$ cat config.mk
export PLATFORM = ihp-sg13g2
export DESIGN_NAME = dmem_lane_ctrl
export DESIGN_NICKNAME = d
export VERILOG_FILES = /design/src/rtl/dmem_pkg.sv /design/src/rtl/dmem_lane_rotator.sv /design/src/rtl/dmem_lane_ctrl.sv
export SDC_FILE = /design/constraint.sdc
export NUM_CORES = 1
export LEC_CHECK = 0
export BUFFER_PORTS_ARGS = -buffer_cell sg13g2_buf_2
export CAP_MARGIN = 20
export CORE_MARGIN = 20
export CORE_UTILIZATION = 49
export DETAILED_ROUTE_END_ITERATION = 10
export GPL_ROUTABILITY_DRIVEN = 0
export PLACE_DENSITY = 0.89
export SYNTH_ARGS = -nofsm -noshare
export SYNTH_HDL_FRONTEND = slang
export SYNTH_SLANG_ARGS = --single-unit
$ cat constraint.sdc
create_clock -name CLK -period 1.2 [get_ports CLK]
set_clock_uncertainty 0.15 [all_clocks]
set_input_delay 0.12 -clock CLK [delete_from_list [all_inputs] [get_ports CLK]]
set_output_delay 0.12 -clock CLK [all_outputs]
set_load 0.005 [all_outputs]
$ cat src/rtl/dmem_pkg.sv
// dmem_pkg: shared encodings for the byte-lane data memory controller.
//   - access size encodings (byte / half / word / reserved)
//   - lane count
//   - controller state encoding
//   - size_bytes(): number of bytes touched by an access size
package dmem_pkg;

  localparam int NUM_LANES = 4;

  typedef enum logic [1:0] {
    SIZE_B   = 2'd0,
    SIZE_H   = 2'd1,
    SIZE_W   = 2'd2,
    SIZE_RSV = 2'd3
  } size_e;

  typedef enum logic [1:0] {
    ST_IDLE    = 2'd0,
    ST_RD_WAIT = 2'd1,
    ST_RSP     = 2'd2
  } state_e;

  // Reserved size touches no bytes, so it naturally produces no strobes.
  function automatic logic [2:0] size_bytes(input logic [1:0] size);
    case (size)
      SIZE_B:  return 3'd1;
      SIZE_H:  return 3'd2;
      SIZE_W:  return 3'd4;
      default: return 3'd0;
    endcase
  endfunction

endpackage

$ cat src/rtl/dmem_lane_rotator.sv
// dmem_lane_rotator: combinational lane mapping for the byte-lane BRAMs.
//   addr/size/wdata   : incoming request -> per-lane address, enable, write byte
//   rd_off/rd_size/rd_unsigned/lane_dout : latched load info + raw lane bytes
//                                          -> rotated and extended load data
//   lane_addr  : lane l = {row_l, 2'(l)}
//   lane_en    : lanes touched by the request
//   lane_din   : write byte per lane, 0 on untouched lanes
//   rdata      : formatted load data
module dmem_lane_rotator
  import dmem_pkg::*;
#(
  parameter int ADDR_WIDTH = 13
) (
  input  logic [ADDR_WIDTH-1:0]           addr,
  input  logic [1:0]                      size,
  input  logic [31:0]                     wdata,
  input  logic [1:0]                      rd_off,
  input  logic [1:0]                      rd_size,
  input  logic                            rd_unsigned,
  input  logic [31:0]                     lane_dout,
  output logic [NUM_LANES*ADDR_WIDTH-1:0] lane_addr,
  output logic [NUM_LANES-1:0]            lane_en,
  output logic [31:0]                     lane_din,
  output logic [31:0]                     rdata
);

  localparam int RW = ADDR_WIDTH - 2;

  logic [1:0]    off;
  logic [RW-1:0] row;
  logic [2:0]    nb;
  logic [1:0]    lane_j  [NUM_LANES];
  logic [1:0]    rd_lane [NUM_LANES];
  logic [RW-1:0] row_l   [NUM_LANES];
  logic [31:0]   raw;

  function automatic logic [31:0] extend_load(input logic [31:0] v, input logic [1:0] sz,
                                              input logic uns);
    case (sz)
      SIZE_B:  return {{24{~uns & v[7]}}, v[7:0]};
      SIZE_H:  return {{16{~uns & v[15]}}, v[15:0]};
      SIZE_W:  return v;
      default: return 32'd0;
    endcase
  endfunction

  assign off = addr[1:0];
  assign row = addr[ADDR_WIDTH-1:2];
  assign nb  = size_bytes(size);

  always_comb begin
    lane_addr = '0;
    lane_en   = '0;
    lane_din  = '0;
    raw       = '0;
    for (int k = 0; k < NUM_LANES; k++) begin
      // Lane k carries request byte j = (k - off) mod 4; it is used when j < n.
      lane_j[k]  = 2'(k) - off;
      lane_en[k] = {1'b0, lane_j[k]} < nb;
      // A used lane below the start offset holds a byte that spilled into the next row.
      row_l[k]   = row + RW'(lane_en[k] && (2'(k) < off));
      lane_addr[k*ADDR_WIDTH +: ADDR_WIDTH] = {row_l[k], 2'(k)};
      if (lane_en[k]) lane_din[8*k +: 8] = wdata[{lane_j[k], 3'b000} +: 8];
      // Load byte k comes from lane (off + k) mod 4.
      rd_lane[k] = 2'(k) + rd_off;
      raw[8*k +: 8] = lane_dout[{rd_lane[k], 3'b000} +: 8];
    end
    rdata = extend_load(raw, rd_size, rd_unsigned);
  end

endmodule

$ cat src/rtl/dmem_lane_ctrl.sv
// dmem_lane_ctrl: load/store initiator for four 8-bit byte-lane data BRAMs.
//   REQ_*     : core request (valid/ready), store/load, size, sign, byte address, store data
//   RSP_*     : one-entry load response buffer (valid/ready)
//   LANE_ADDR : per-lane {row, lane} address, shared by BRAM read and write ports
//   LANE_WE/RE: per-lane strobes, high only in the cycle after acceptance
//   LANE_DIN  : per-lane write bytes; LANE_DOUT: per-lane read bytes (valid from negedge)
module dmem_lane_ctrl
  import dmem_pkg::*;
#(
  parameter int ADDR_WIDTH = 13
) (
  input  logic                            CLK,
  input  logic                            RST_N,
  input  logic                            REQ_VALID,
  output logic                            REQ_READY,
  input  logic                            REQ_WE,
  input  logic [1:0]                      REQ_SIZE,
  input  logic                            REQ_UNSIGNED,
  input  logic [ADDR_WIDTH-1:0]           REQ_ADDR,
  input  logic [31:0]                     REQ_WDATA,
  output logic                            RSP_VALID,
  input  logic                            RSP_READY,
  output logic [31:0]                     RSP_RDATA,
  output logic [NUM_LANES*ADDR_WIDTH-1:0] LANE_ADDR,
  output logic [NUM_LANES-1:0]            LANE_WE,
  output logic [NUM_LANES-1:0]            LANE_RE,
  output logic [31:0]                     LANE_DIN,
  input  logic [31:0]                     LANE_DOUT
);

  state_e                          state_p0;
  logic [1:0]                      rd_off_p0;
  logic [1:0]                      rd_size_p0;
  logic                            rd_uns_p0;
  logic                            accept;
  logic [NUM_LANES*ADDR_WIDTH-1:0] rot_addr;
  logic [NUM_LANES-1:0]            rot_en;
  logic [31:0]                     rot_din;
  logic [31:0]                     rot_rdata;

  dmem_lane_rotator #(.ADDR_WIDTH(ADDR_WIDTH)) u_rot (
    .addr        (REQ_ADDR),
    .size        (REQ_SIZE),
    .wdata       (REQ_WDATA),
    .rd_off      (rd_off_p0),
    .rd_size     (rd_size_p0),
    .rd_unsigned (rd_uns_p0),
    .lane_dout   (LANE_DOUT),
    .lane_addr   (rot_addr),
    .lane_en     (rot_en),
    .lane_din    (rot_din),
    .rdata       (rot_rdata)
  );

  // Held low during reset; in RSP a request can only enter when the response retires.
  assign REQ_READY = RST_N && ((state_p0 == ST_IDLE) || ((state_p0 == ST_RSP) && RSP_READY));
  assign accept    = REQ_VALID && REQ_READY;

  always_ff @(posedge CLK) begin
    if (!RST_N) begin
      state_p0  <= ST_IDLE;
      RSP_VALID <= 1'b0;
      RSP_RDATA <= '0;
      LANE_WE   <= '0;
      LANE_RE   <= '0;
      LANE_ADDR <= '0;
      LANE_DIN  <= '0;
    end else begin
      // Stage p0: request issue to the lanes
      LANE_WE <= '0;
      LANE_RE <= '0;
      if (accept) begin
        LANE_ADDR  <= rot_addr;
        LANE_DIN   <= REQ_WE ? rot_din : '0;
        rd_off_p0  <= REQ_ADDR[1:0];
        rd_size_p0 <= REQ_SIZE;
        rd_uns_p0  <= REQ_UNSIGNED;
        if (REQ_WE) LANE_WE <= rot_en;
        else        LANE_RE <= rot_en;
      end
      // Stage p1: read capture and response hand-off
      case (state_p0)
        ST_IDLE: begin
          if (accept && !REQ_WE) state_p0 <= ST_RD_WAIT;
        end
        ST_RD_WAIT: begin
          RSP_RDATA <= rot_rdata;
          RSP_VALID <= 1'b1;
          state_p0  <= ST_RSP;
        end
        ST_RSP: begin
          if (RSP_READY) begin
            RSP_VALID <= 1'b0;
            state_p0  <= (accept && !REQ_WE) ? ST_RD_WAIT : ST_IDLE;
          end
        end
        default: state_p0 <= ST_IDLE;
      endcase
    end
  end

endmodule

* Yosys cells after proc, flatten, opt, wreduce, memory -nomap -nowiden
Index checks and enable logic that the tools add are counted.
Storage, ports and cells: flip-flop bits (word level) 128, input bits 85, logic and storage cells 79
Cells by class: add/sub/neg operators 10, $lt $le $gt $ge 7, equal/unequal tests 8, shift-type cells 8, muxes and demuxes 13, bitwise gates (word level) 5, reduce and logical (&&, ||, !) cells 18
Operators with widths (number):
- $shiftx A32 B6 Y8 | 8
- $pmux W32 S3 | 1
- $add A11 B1 Y11 | 3
- $mux W32 | 1
- $mux W8 | 4
- $lt A2 B3 Y1 | 4
- $pmux W3 S3 | 1
- $logic_and A1 B1 Y1 | 7
- $eq A2 B1 Y1 const B | 3
- $eq A2 B2 Y1 const B | 3
- $logic_not A2 Y1 | 3
- $pmux W2 S3 | 1
- $reduce_and A2 Y1 | 3
- $add A2 B2 Y2 const A | 2
- $lt A1 B2 Y1 const A | 2
- $mux W2 | 2
- $sub A1 B2 Y2 const A | 2
- $sub A2 B2 Y2 const A | 2
- $not A1 Y1 | 3
- $reduce_and A3 Y1 | 1
- $reduce_or A3 Y1 | 1
- $add A1 B2 Y2 const A | 1
- $and A1 B1 Y1 | 2
- $lt A2 B2 Y1 const A | 1
- other kinds (7) | 8

* Longest topological paths before layout
Gate-level depths: netlist of run 1.
word-level depth 9, gate-level depth with buffers 9

* Hierarchy
A second synthesis of run 1 with hierarchy kept.
Unflattened totals: cells, all modules 1027, area total of the unflattened synthesis 15533.1 um^2
Modules (own cells, without submodules):
- dmem_lane_ctrl | times used 1, cells each 577, area each 10822.9 um^2, seq. area each 6466.5 um^2
- dmem_lane_rotator | times used 1, cells each 450, area each 4710.2 um^2, seq. area each 0.0 um^2

* Worst setup path after synthesis of run 1
OpenSTA, ideal clock, no wires.
path type input port to flip-flop, start in REQ_SIZE[0], end reg LANE_ADDR[38], library setup time 0.122 ns, arrival 0.985 ns, setup slack -0.057 ns, stages on the path 7, cell sequence buf_16 -> nand3b_1 -> buf_4 -> nor4_2 -> nand4_1 -> xor2_1 -> a21oi_2
Between the ends: word-level cells in the longest chain between the ends 5, elaborated cells on any way between the ends 7
Ends and longest elaborated chain:
- start: declaration | line dmem_lane_ctrl.sv:17 | input logic [1:0] REQ_SIZE,
- $eq A2 B2 Y1 (tied with other cells) | line dmem_pkg.sv:25 | case (size)
- $pmux W3 S3 (*) | line dmem_pkg.sv:25
- $lt A2 B3 Y1 (*) | line dmem_lane_rotator.sv:59 | lane_en[k] = {1'b0, lane_j[k]} < nb;
- $logic_and A1 B1 Y1 (*) | line dmem_lane_rotator.sv:61 | row_l[k] = row + RW'(lane_en[k] && (2'(k) < off));
- $add A11 B1 Y11 (*) | line dmem_lane_rotator.sv:61
- end signal: assignment | line dmem_lane_ctrl.sv:73 | LANE_ADDR <= rot_addr;
- end: declaration | line dmem_lane_ctrl.sv:24 | output logic [NUM_LANES*ADDR_WIDTH-1:0] LANE_ADDR,
Mark *: on every way between the ends. The rest lies on a longest branch, timed or not. A chain may end at the register's enable or synchronous reset.

* Worst setup path after layout of run 1
start reg state_p0[1], end reg LANE_DIN[1]
Between the ends: word-level cells in the longest chain between the ends 5, elaborated cells on any way between the ends 6
Ends and longest elaborated chain:
- start: declaration | line dmem_lane_ctrl.sv:31 | state_e state_p0;
- start signal: assignment | line dmem_lane_ctrl.sv:94 | state_p0 <= (accept && !REQ_WE) ? ST_RD_WAIT : ST_IDLE;
- $eq A2 B2 Y1 | line dmem_lane_ctrl.sv:56 | assign REQ_READY = RST_N && ((state_p0 == ST_IDLE) || ((state_p0 == ST_RSP) && RSP_READY));
- $logic_and A1 B1 Y1 | line dmem_lane_ctrl.sv:56
- $logic_or A1 B1 Y1 (*) | line dmem_lane_ctrl.sv:56
- $logic_and A1 B1 Y1 (*) | line dmem_lane_ctrl.sv:56
- $logic_and A1 B1 Y1 (*) | line dmem_lane_ctrl.sv:57 | assign accept = REQ_VALID && REQ_READY;
- end signal: assignment | line dmem_lane_ctrl.sv:74 | LANE_DIN <= REQ_WE ? rot_din : '0;
- end: declaration | line dmem_lane_ctrl.sv:27 | output logic [31:0] LANE_DIN,
Marked as above.

==> summary.txt, run 1 <==
Run status
  • Status: complete, but fails checks
  • Failing checks: max-fanout violations, negative setup slack

Die
  • Die width: 204 um
  • Die Area: 0.0415 mm2
  • # IOs: 211
  • FP Rows: 42
  • Tapcell Cnt: 0
  • Die height: 204 um
  • Starting Density: 0.507
  • Core area: 0.0259 mm2

Global route
  • Vias in the first global route: 7437
  • Pin count of the biggest net entering global routing: 17
  • Initial antenna violation count: 0
  • All-Layer GR Usage: 0.121
  • Overflow after GRT: 0
  • First-pass GRT wire length: 56.7 mm

Clocking
  • Later-pin clock latency in the skew report: 360 ps
  • H-tree depth: 5
  • CTS tree: built
  • Root buf cell: buf_8
  • Cts bufs inserted: 49
  • Clock tree buffer depth: 3
  • Clock-pin slew on the worst setup and hold paths: 20 ps
  • Clk sinks: 125

Drt
  • Drt first pass iters: 5
  • Initial DRC count: 538
  • Routed Antenna Nets: 0
  • Post-Route WL: 39.6 mm
  • Residual DRC: 0
  • Via density: 6.23
  • Via Count: 7579
  • WL/cell: 32.5 um

Timing
  • Final worst path period need: 1250 ps
  • Final period util: 1.04
  • Tightest Pin Transition: 217 ps
  • Max Slew Vio Count: 0
  • Final setup vio count: 31
  • Fmax: 800 MHz
  • Fin Hold WS: 15.7 ps
  • Max-fanout violation count: 1
  • Final WS setup: -50.7 ps
  • Hold Vio Cnt, Final: 0
  • RSZ-0062 raised after global routing: yes
  • Relative slew slack: 0.913

Place
  • Dpl ws: -200 ps
  • Detail Placement HPWL: 27.7 mm
  • Placed instance area: 0.0167 mm2
  • PortBufs: 206

Finish
  • Antenna diodes: 0
  • Area grow syn2layout: 48.1%
  • Design Area, Final: 0.0195 mm2
  • Layout net count: 1301
  • Layout cell share with drive strength beyond 1: 0.301

Yosys
  • Yosys warns: 1
  • Top post-synthesis cells by count: 125 x dfrbpq_1, 68 x a21oi_1, 64 x o21ai_1
  • Synth Register Bits: 125
  • Yosys cell types: 36
  • Post-synth top area share: 0.466
  • Dominant cells by area after synthesis: dfrbpq_1 47%, mux4_1 13%, mux2_1 5.4%
  • Syn Inst Count: 696
  • Cell area after synthesis: 0.0131 mm2
  • Most frequent cell after synthesis: dfrbpq_1
  • Primary FF master, synth: dfrbpq_1
  • Yosys top cell by area: dfrbpq_1
  • Syn Area/Cell: 18.9 um2
  • Register area share after synthesis: 0.466

Power
  • Clock network fraction of design power: 0.410
  • Sw Ratio: 0.194
  • Peak supply drop: 19600 uV
  • Final Power: 13.6 mW
  • P_sw: 2.64 mW
  • PD cells: 699 mW/mm2
  • P_int: 11.0 mW
  • Static leakage: 595 nW
  • Gate power share: 0.148
  • Sequential power share: 0.442

Job
  • Maxcap violations: 0

Critical path
  • CP arrival: 1340 ps
  • Req. time, crit path: 1290 ps
  • CP max FO: 8
  • Setup crit end kind: flip-flop
  • Crit path kind: reg2reg
  • CP Launch Type: flip-flop

Min path
  • Hold crit path type: in2reg
-- critical path: stages, from the launching register on --
cell	delay [ps]
dfrbpq_1	180
nand2b_1	110
and2_1	120
and2_2	120
buf_8	100
nor2_2	90
buf_4	140
a21o_1	120
-- power by group through the flow --
stage / clock, mW / combinational [mW] / sequential, mW
2_1_floorplan: 0 / 1.12 / 6.02
3_3_place_gp: 0 / 1.69 / 6.04
3_5_place_dp: 0 / 1.75 / 6.05
4_1_cts: 5.57 / 1.89 / 6.01
5_1_grt: 5.82 / 2.14 / 6.03
6_report: 5.57 / 2.02 / 6.02
-- metrics by stage --
step                 util  instances  setup TNS, ps
global route        0.751       1217          -3410
detailed placement  0.645       1107          -5270
finish              0.751       1217           -677
CTS                 0.740       1217           -150
global placement    0.645       1106          -1920
floorplan               -        823          -44.6
-- flip-flops by register name, summed over array words and instances (netlist names) --
signal and flops:
RSP_RDATA 32, LANE_ADDR 45, LANE_WE 4, LANE_DIN 32, LANE_RE 4, RSP_VALID 1, rd_uns_p0 1, rd_size_p0 2
rd_off_p0 2, state_p0 2
-- placed cells by master, fill, tap and decap left out, drive strengths merged, types with 3 or more instances in the layout --
cell / n
a21o: 17
a21oi: 70
a22oi: 26
and2: 9
and3: 3
buf: 422
dfrbpq: 125
dlygate4sd2: 4
dlygate4sd3: 44
inv: 14
mux2: 41
mux4: 44
nand2: 61
nand2b: 6
nand3: 9
nand3b: 3
nand4: 3
nor2: 44
nor2b: 26
nor3: 13
nor4: 3
o21ai: 64
or2: 3
tiehi: 125
tielo: 4
xnor2: 18
xor2: 14
-- worst paths after layout --
path | from | to | slack, ps | cells past startpoint
worst min register to register | LANE_ADDR[46]$_SDFFE_PN0P_ | LANE_ADDR[46]$_SDFFE_PN0P_ | 150 | 2
worst max-delay path | state_p0[1]$_SDFFE_PN0P_ | LANE_DIN[1]$_SDFFE_PN0P_ | -50 | 7
worst min-delay path | RST_N | RSP_VALID$_SDFFE_PN0P_ | 20 | 4
worst max register to register | state_p0[1]$_SDFFE_PN0P_ | LANE_DIN[1]$_SDFFE_PN0P_ | -50 | 7
-- logic make-up after synthesis --
group,count (synthesis),share of synthesized area
multiplexers,85,0.184
other,2,0.00110
XOR/XNOR,32,0.0353
flip-flops,125,0.466
AND/OR/NAND/NOR,185,0.119
AO/OA/AOI/OAI,177,0.131
buffers and inverters,90,0.0631
-- routing by layer --
layer	GRT usage	share of wire	vias to the layer above	routed length, um
Metal2	0.330	0.53	3619	21000
Metal4	0.00413	0.077	4	3070
Metal1	-	-	3535	-
Metal5	0	0.00033	-	13
Metal3	0.168	0.39	421	15500
-- what timing repair did --
item                       4_1_cts  5_1_grt
setup buffers                   12        8
hold buffers                    47        1
resized for setup               22       53
pin swaps                        5       26
setup endpoints to repair       53      101
hold endpoints to repair        68        1
cloned                           0        0
-- final cells by class --
class | count | area (um2)
clock buffers | 49 | 1500
clock inverters | 3 | 16.3
fillers | 1010 | 6440
inverters | 11 | 65.3
multi-input cells | 479 | 6330
flip-flops and latches | 125 | 6130
tie cells | 129 | 936
repair buffers | 421 | 4490
Note: power is estimated with default switching activity, not from simulation.
==> inputs of run 2 (changes only) <==
ABC_AREA = 1   (was unset)
==> run 2 against run 1 <==
- the run still ends with max-fanout violations, negative setup slack unresolved
- highest routed layer unchanged
- synthesized cell count rose by 36%
- utilization increased by 5.5 points
- clock power grew 2%
- synthesized area is 0.65% lower
==> summary.txt, run 2 <==
Run status
  • Status: complete, but fails checks
  • Failing checks: max-fanout violations, negative setup slack

Critical path
  • CP max FO: 6
  • Slowest cell on the critical path: dfrbpq_2
  • Crit path from: state_p0[1]$_SDFFE_PN0P_
  • Critical R2R Capture: LANE_ADDR[36]$_SDFFE_PN0P_
  • Crit path cell chain: inv_4 > nor2_2 > nor3_2 > nand2_2 > buf_1 > buf_8 > buf_16 > nor2_2 > buf_1 > nand2_2 > a21oi_2
  • WP buf/inv: 5
  • Setup crit end kind: flip-flop
  • Slowest stage delay, CP: 190 ps
  • Reg2Reg Launch Point: state_p0[1]$_SDFFE_PN0P_
  • Worst path top cell family by delay: simple AND/OR/NAND/NOR gates
  • CP arrival: 1510 ps
  • Reg2reg setup slack: -230 ps
  • Req. time, crit path: 1290 ps
  • Reg2Reg Depth: 11
  • CP Launch Type: flip-flop
  • Crit path kind: reg2reg
  • Cell depth of the worst setup path: 11

Global route
  • First-pass GRT wire length: 64.3 mm
  • Vias in the first global route: 8903
  • All-Layer GR Usage: 0.136
  • Overflow after GRT: 0
  • Initial antenna violation count: 0
  • Pin count of the biggest net entering global routing: 17

Timing
  • Max-fanout violation count: 1
  • Max Slew Vio Count: 0
  • Final WS setup: -228 ps
  • Relative slew slack: 0.898
  • Final setup vio count: 110
  • Fmax: 700 MHz
  • Fin Hold WS: 25.4 ps
  • Tightest Pin Transition: 256 ps
  • Final period util: 1.19
  • Fin Setup TNS: -12870 ps
  • Final worst path period need: 1430 ps
  • RSZ-0062 raised after global routing: yes
  • Hold Vio Cnt, Final: 0

Yosys
  • Cell area after synthesis: 0.0131 mm2
  • Synth Register Bits: 125
  • Syn Inst Count: 948
  • Post-synth top area share: 0.469
  • Yosys top cell by area: dfrbpq_1
  • Yosys cell types: 31
  • Register area share after synthesis: 0.469
  • Primary FF master, synth: dfrbpq_1
  • Top post-synthesis cells by count: 179 x nand2_1, 171 x o21ai_1, 130 x a21oi_1
  • Most frequent cell after synthesis: nand2_1
  • Yosys warns: 1
  • Syn Area/Cell: 13.8 um2
  • Dominant cells by area after synthesis: dfrbpq_1 47%, o21ai_1 12%, nand2_1 9.9%

Drt
  • Routed wl Metal3: 17.7 mm
  • Wl on Metal2: 22.0 mm
  • Residual DRC: 0
  • Initial DRC count: 1043
  • WL/cell: 30.8 um
  • Via density: 6.31
  • Routed Antenna Nets: 0
  • Post-Route WL: 47.2 mm
  • Drt first pass iters: 5
  • Metal4 routed WL: 7.45 mm
  • Via Count: 9659

Finish
  • Most frequent cells in the layout: 229 x buf_2, 171 x o21ai_1, 147 x buf_1
  • Antenna diodes: 0
  • Area grow syn2layout: 59.6%
  • Layout net count: 1615
  • Fillers: 876
  • Top Registers: LANE_ADDR: 45 flops, LANE_DIN: 32 flops, RSP_RDATA: 32 flops
  • Max FFs per register: 45
  • Layout cell share with drive strength beyond 1: 0.320
  • Commonest non-fill, non-tap cell in the layout: buf_2
  • Biggest register: LANE_ADDR

Power
  • P_int: 11.0 mW
  • PD cells: 676 mW/mm2
  • Peak supply drop: 21700 uV
  • P_sw: 3.13 mW
  • Sw Ratio: 0.222
  • Static leakage: 535 nW
  • Clock network fraction of design power: 0.402
  • Gate power share: 0.173
  • Sequential power share: 0.425

Clocking
  • Clk sinks: 125
  • Cts bufs inserted: 49
  • Clock-pin slew on the worst setup and hold paths: 30 ps
  • Later-pin clock latency in the skew report: 380 ps
  • CTS tree: built
  • Clock tree buffer depth: 3
  • H-tree depth: 5
  • Root buf cell: buf_8

Die
  • Die Area: 0.0413 mm2
  • Tapcell Cnt: 0
  • Starting Density: 0.506
  • Core area: 0.0258 mm2
  • Die width: 203 um
  • Die height: 203 um
  • # IOs: 211
  • FP Rows: 42

Job
  • Maxcap violations: 0

Min path
  • Hold-critical path endpoint: LANE_DIN[9]$_SDFFE_PN0P_
  • Hold path start: REQ_WDATA[17]
  • Hold depth: 5
  • Hold crit path type: in2reg

Place
  • PortBufs: 206
  • Detail Placement HPWL: 28.9 mm
==> run 2: cell types whose count changed after synthesis, moves of 10 or more <==
| cell | previous run | this run |
|---|---|---|
| nand2_1 | 61 | 179 |
| nor2_1 | 42 | 54 |
| nor3_1 | 11 | 21 |
| xor2_1 | 14 | 0 |
| inv_1 | 10 | 79 |
| a21oi_1 | 68 | 130 |
| mux4_1 | 44 | 0 |
| nand2b_1 | 6 | 50 |
| a21o_1 | 17 | 3 |
| mux2_1 | 39 | 2 |
| a22oi_1 | 26 | 8 |
| o21ai_1 | 64 | 171 |
| nor2b_1 | 26 | 2 |
==> run 2: how the worst max path moves through the flow <==
stage / end
6_report: LANE_ADDR[36]$_SDFFE_PN0P_
5_1_grt: LANE_ADDR[12]$_SDFFE_PN0P_
4_1_cts: RSP_RDATA[19]$_SDFFE_PN0P_
3_5_place_dp: LANE_ADDR[33]$_SDFFE_PN0P_
3_3_place_gp: LANE_ADDR[46]$_SDFFE_PN0P_
2_1_floorplan: LANE_ADDR[9]$_SDFFE_PN0P_
==> run 2: repair_timing <==
| action | 4_1_cts | 5_1_grt |
|---|---|---|
| endpoints found under the setup margin | 109 | 120 |
| setup buffers | 12 | 19 |
| pin swaps | 47 | 44 |
| endpoints found under the hold margin | 74 | 1 |
| hold buffers | 47 | 1 |
| resized for setup | 135 | 85 |
==> run 2: cells by family after synthesis <==
family	Yosys count	synth area share
AND/OR/NAND/NOR	339	0.208
AO/OA/AOI/OAI	314	0.221
buffers and inverters	154	0.0852
flip-flops	125	0.469
XOR/XNOR	12	0.0133
multiplexers	2	0.00278
other	2	0.00111
==> run 2: routing by layer <==
metal | track usage | up-vias | share of wire
Metal3 | 0.186 | 924 | 0.38
Metal2 | 0.353 | 4459 | 0.47
Metal5 | 0 | - | 0.0016
Metal1 | - | 4258 | -
Metal4 | 0.0262 | 18 | 0.16
==> run 2: through the flow <==
step	instances	area (um2)	total power [mW]	util	setup slack, ps
3_3_place_gp	1410	17100	7.70	0.662	-106
2_1_floorplan	1075	14000	6.95	-	-65.2
3_5_place_dp	1410	17100	7.76	0.662	-180
6_report	1531	20800	14.1	0.807	-228
4_1_cts	1521	20200	13.6	0.782	-94.9
5_1_grt	1531	20800	14.5	0.807	-275
==> run 2: final cells by class <==
cell class / count / area (um2) / share of cell area
multi-input cells: 667 / 6450 / 0.309
flip-flops and latches: 125 / 6130 / 0.294
repair buffers: 477 / 5320 / 0.255
clock buffers: 49 / 1500 / 0.0722
tie cells: 129 / 936 / 0.0449
inverters: 81 / 486 / 0.0233
clock inverters: 3 / 16.3 / 0.000783
==> run 2: power by group through the flow <==
stage	clock network, mW	registers, mW	logic (mW)
floorplan	0	6.00	0.957
global placement	0	6.01	1.69
detailed placement	0	6.02	1.74
CTS	5.61	5.98	2.04
global route	5.89	6.00	2.60
finish	5.66	5.99	2.44
==> run 2: worst register-to-register path, stage delays in order, from the launching register on <==
cell and delay (ps):
dfrbpq_2 190, inv_4 30, nor2_2 40, nor3_2 130
nand2_2 100, buf_1 100, buf_8 90, buf_16 80
nor2_2 120, buf_1 130, nand2_2 60, a21oi_2 80
==> inputs of run 3 (changes only) <==
CORE_ASPECT_RATIO = 1.5   (was unset)
CORE_UTILIZATION = 50   (was 49)
PLACE_DENSITY = 0.88   (was 0.89)
clock period = 1.4 ns   (was 1.2 ns; I/O delays follow)
==> run 3 against run 2 <==
- the run still ends with max-fanout violations, negative setup slack unresolved
- critical path type unchanged
- global-route usage down 1.2 points
- wire length down 17%
- setup slack better by 220 ps
- fmax up 1.2%
- largest cell class is now sequential cells
- clock power down 15%
- critical endpoint is now RSP_RDATA[23]$_SDFFE_PN0P_
- utilization down 6.6 points
- flip-flop and latch count unchanged
- final area down 9.9%
==> summary.txt, run 3 (synthesis results as in run 2) <==
Critical path
  • Req. time, crit path: 1480 ps
  • CP arrival: 1500 ps
  • Setup crit end kind: flip-flop
  • CP Launch Type: flip-flop
  • Crit path from: rd_off_p0[0]$_DFFE_PP_
  • Crit path kind: reg2reg
  • Reg2Reg Depth: 10
  • Reg2Reg Launch Point: rd_off_p0[0]$_DFFE_PP_
  • CP max FO: 8

Finish
  • Most frequent cells in the layout: 228 x buf_2, 172 x nand2_1, 171 x o21ai_1
  • Layout net count: 1524
  • Top Registers: LANE_ADDR: 45 flops, LANE_DIN: 32 flops, RSP_RDATA: 32 flops
  • Antenna diodes: 0
  • Final Non-Filler Cells: 1440
  • Area grow syn2layout: 43.8%
  • Biggest register: LANE_ADDR
  • Layout cell share with drive strength beyond 1: 0.243
  • Commonest non-fill, non-tap cell in the layout: buf_2
  • Max FFs per register: 45

Min path
  • Hold depth: 5
  • Hold path start: REQ_WDATA[16]
  • Hold crit path type: in2reg

Power
  • PD cells: 611 mW/mm2
  • Static leakage: 565 nW
  • Final Power: 11.5 mW
  • Peak supply drop: 11600 uV

Timing
  • Hold Vio Cnt, Final: 0
  • Max Slew Vio Count: 0
  • Final setup vio count: 1
  • Max-fanout violation count: 1
  • Fmax: 709 MHz
  • Tightest Pin Transition: 249 ps
  • Final worst path period need: 1410 ps
  • Fin Hold WS: 27.0 ps
  • Final period util: 1.01
  • Fin Setup TNS: -11.2 ps
  • RSZ-0062 raised after global routing: yes
  • Final WS setup: -11.2 ps
  • Relative slew slack: 0.901

Drt
  • Routed Antenna Nets: 0
  • Via Count: 8503
  • Residual DRC: 0
  • WL/cell: 27.2 um
  • Post-Route WL: 39.2 mm
  • Drt first pass iters: 5
  • Via density: 5.90
  • Initial DRC count: 783

Global route
  • Vias in the first global route: 7856
  • Pin count of the biggest net entering global routing: 17
  • Initial antenna violation count: 0
  • First-pass GRT wire length: 56.5 mm
  • Overflow after GRT: 0
  • All-Layer GR Usage: 0.124

Die
  • Starting Density: 0.515
  • # IOs: 211
  • Core area: 0.0254 mm2
  • Die Area: 0.0409 mm2
  • Tapcell Cnt: 0
  • FP Rows: 51
  • Die height: 238 um
  • Die width: 172 um

Job
  • Maxcap violations: 0

Clocking
  • Clock-pin slew on the worst setup and hold paths: 20 ps
  • CTS tree: built
  • Root buf cell: buf_8
  • Later-pin clock latency in the skew report: 360 ps
  • Cts bufs inserted: 49
  • Clock tree buffer depth: 3
  • Clk sinks: 125
  • H-tree depth: 5

Place
  • Placed Cells: 1348
  • Detail Placement HPWL: 29.4 mm
  • PortBufs: 206

Run status
  • Failing checks: max-fanout violations, negative setup slack
  • Status: complete, but fails checks
run 3: cell count changes in the layout (fill, tap and decap cells not counted), sizes merged:
cell / before / now
buf: 478 / 408
dlygate4sd3: 48 / 27
run 3: final cells by class:
cell class                      instances  area, um2
Inverter                               81        454
Multi-Input combinational cell        667       5930
Clock buffer                           49       1500
Fill cell                            1095       6570
Sequential cell                       125       6130
Tie cell                              129        936
Timing Repair Buffer                  386       3820
Clock inverter                          3       16.3
run 3: per-layer routing:
layer,GRT usage,vias up,wire length [um]
Metal1,-,4071,-
Metal2,0.329,3875,19600
Metal3,0.171,553,15400
Metal4,0.00945,4,4130
Metal5,0,-,20
run 3: worst paths after layout:
kind,slack (ps),to
setup / recovery,-10,RSP_RDATA[23]$_SDFFE_PN0P_
hold / removal,30,LANE_DIN[24]$_SDFFE_PN0P_
hold reg to reg,150,RSP_RDATA[3]$_SDFFE_PN0P_
setup reg to reg,-10,RSP_RDATA[23]$_SDFFE_PN0P_
run 3: critical path, cell delays in order, from the launching register on:
cell and delay, ps:
dfrbpq_2 220, buf_8 100, buf_1 70, nand2b_1 40, o21ai_1 90, o21ai_1 160
nand3_1 130, nand2_2 80, buf_4 130, nor3_1 40, nor2_1 80
run 3: through the flow:
stage | utilization | instance area [um2] | setup slack, ps
finish | 0.741 | 18800 | -11.2
global route | 0.741 | 18800 | -38.1
CTS | 0.728 | 18500 | 9.17
detailed placement | 0.649 | 16500 | -55.7
global placement | 0.649 | 16500 | -2.78
floorplan | - | 14000 | 112
run 3: repair_timing:
item,CTS,global route
pin swaps,2,15
hold buffers,27,0
hold endpoints to repair,54,0
gates resized for setup,3,56
setup buffers,2,12
endpoints found under the setup margin,18,61
run 3: power breakdown:
group          switching [mW]  internal (mW)  total [mW]
clock                    1.42           3.39        4.80
combinational           0.925          0.622        1.55
sequential             0.0758           5.06        5.13
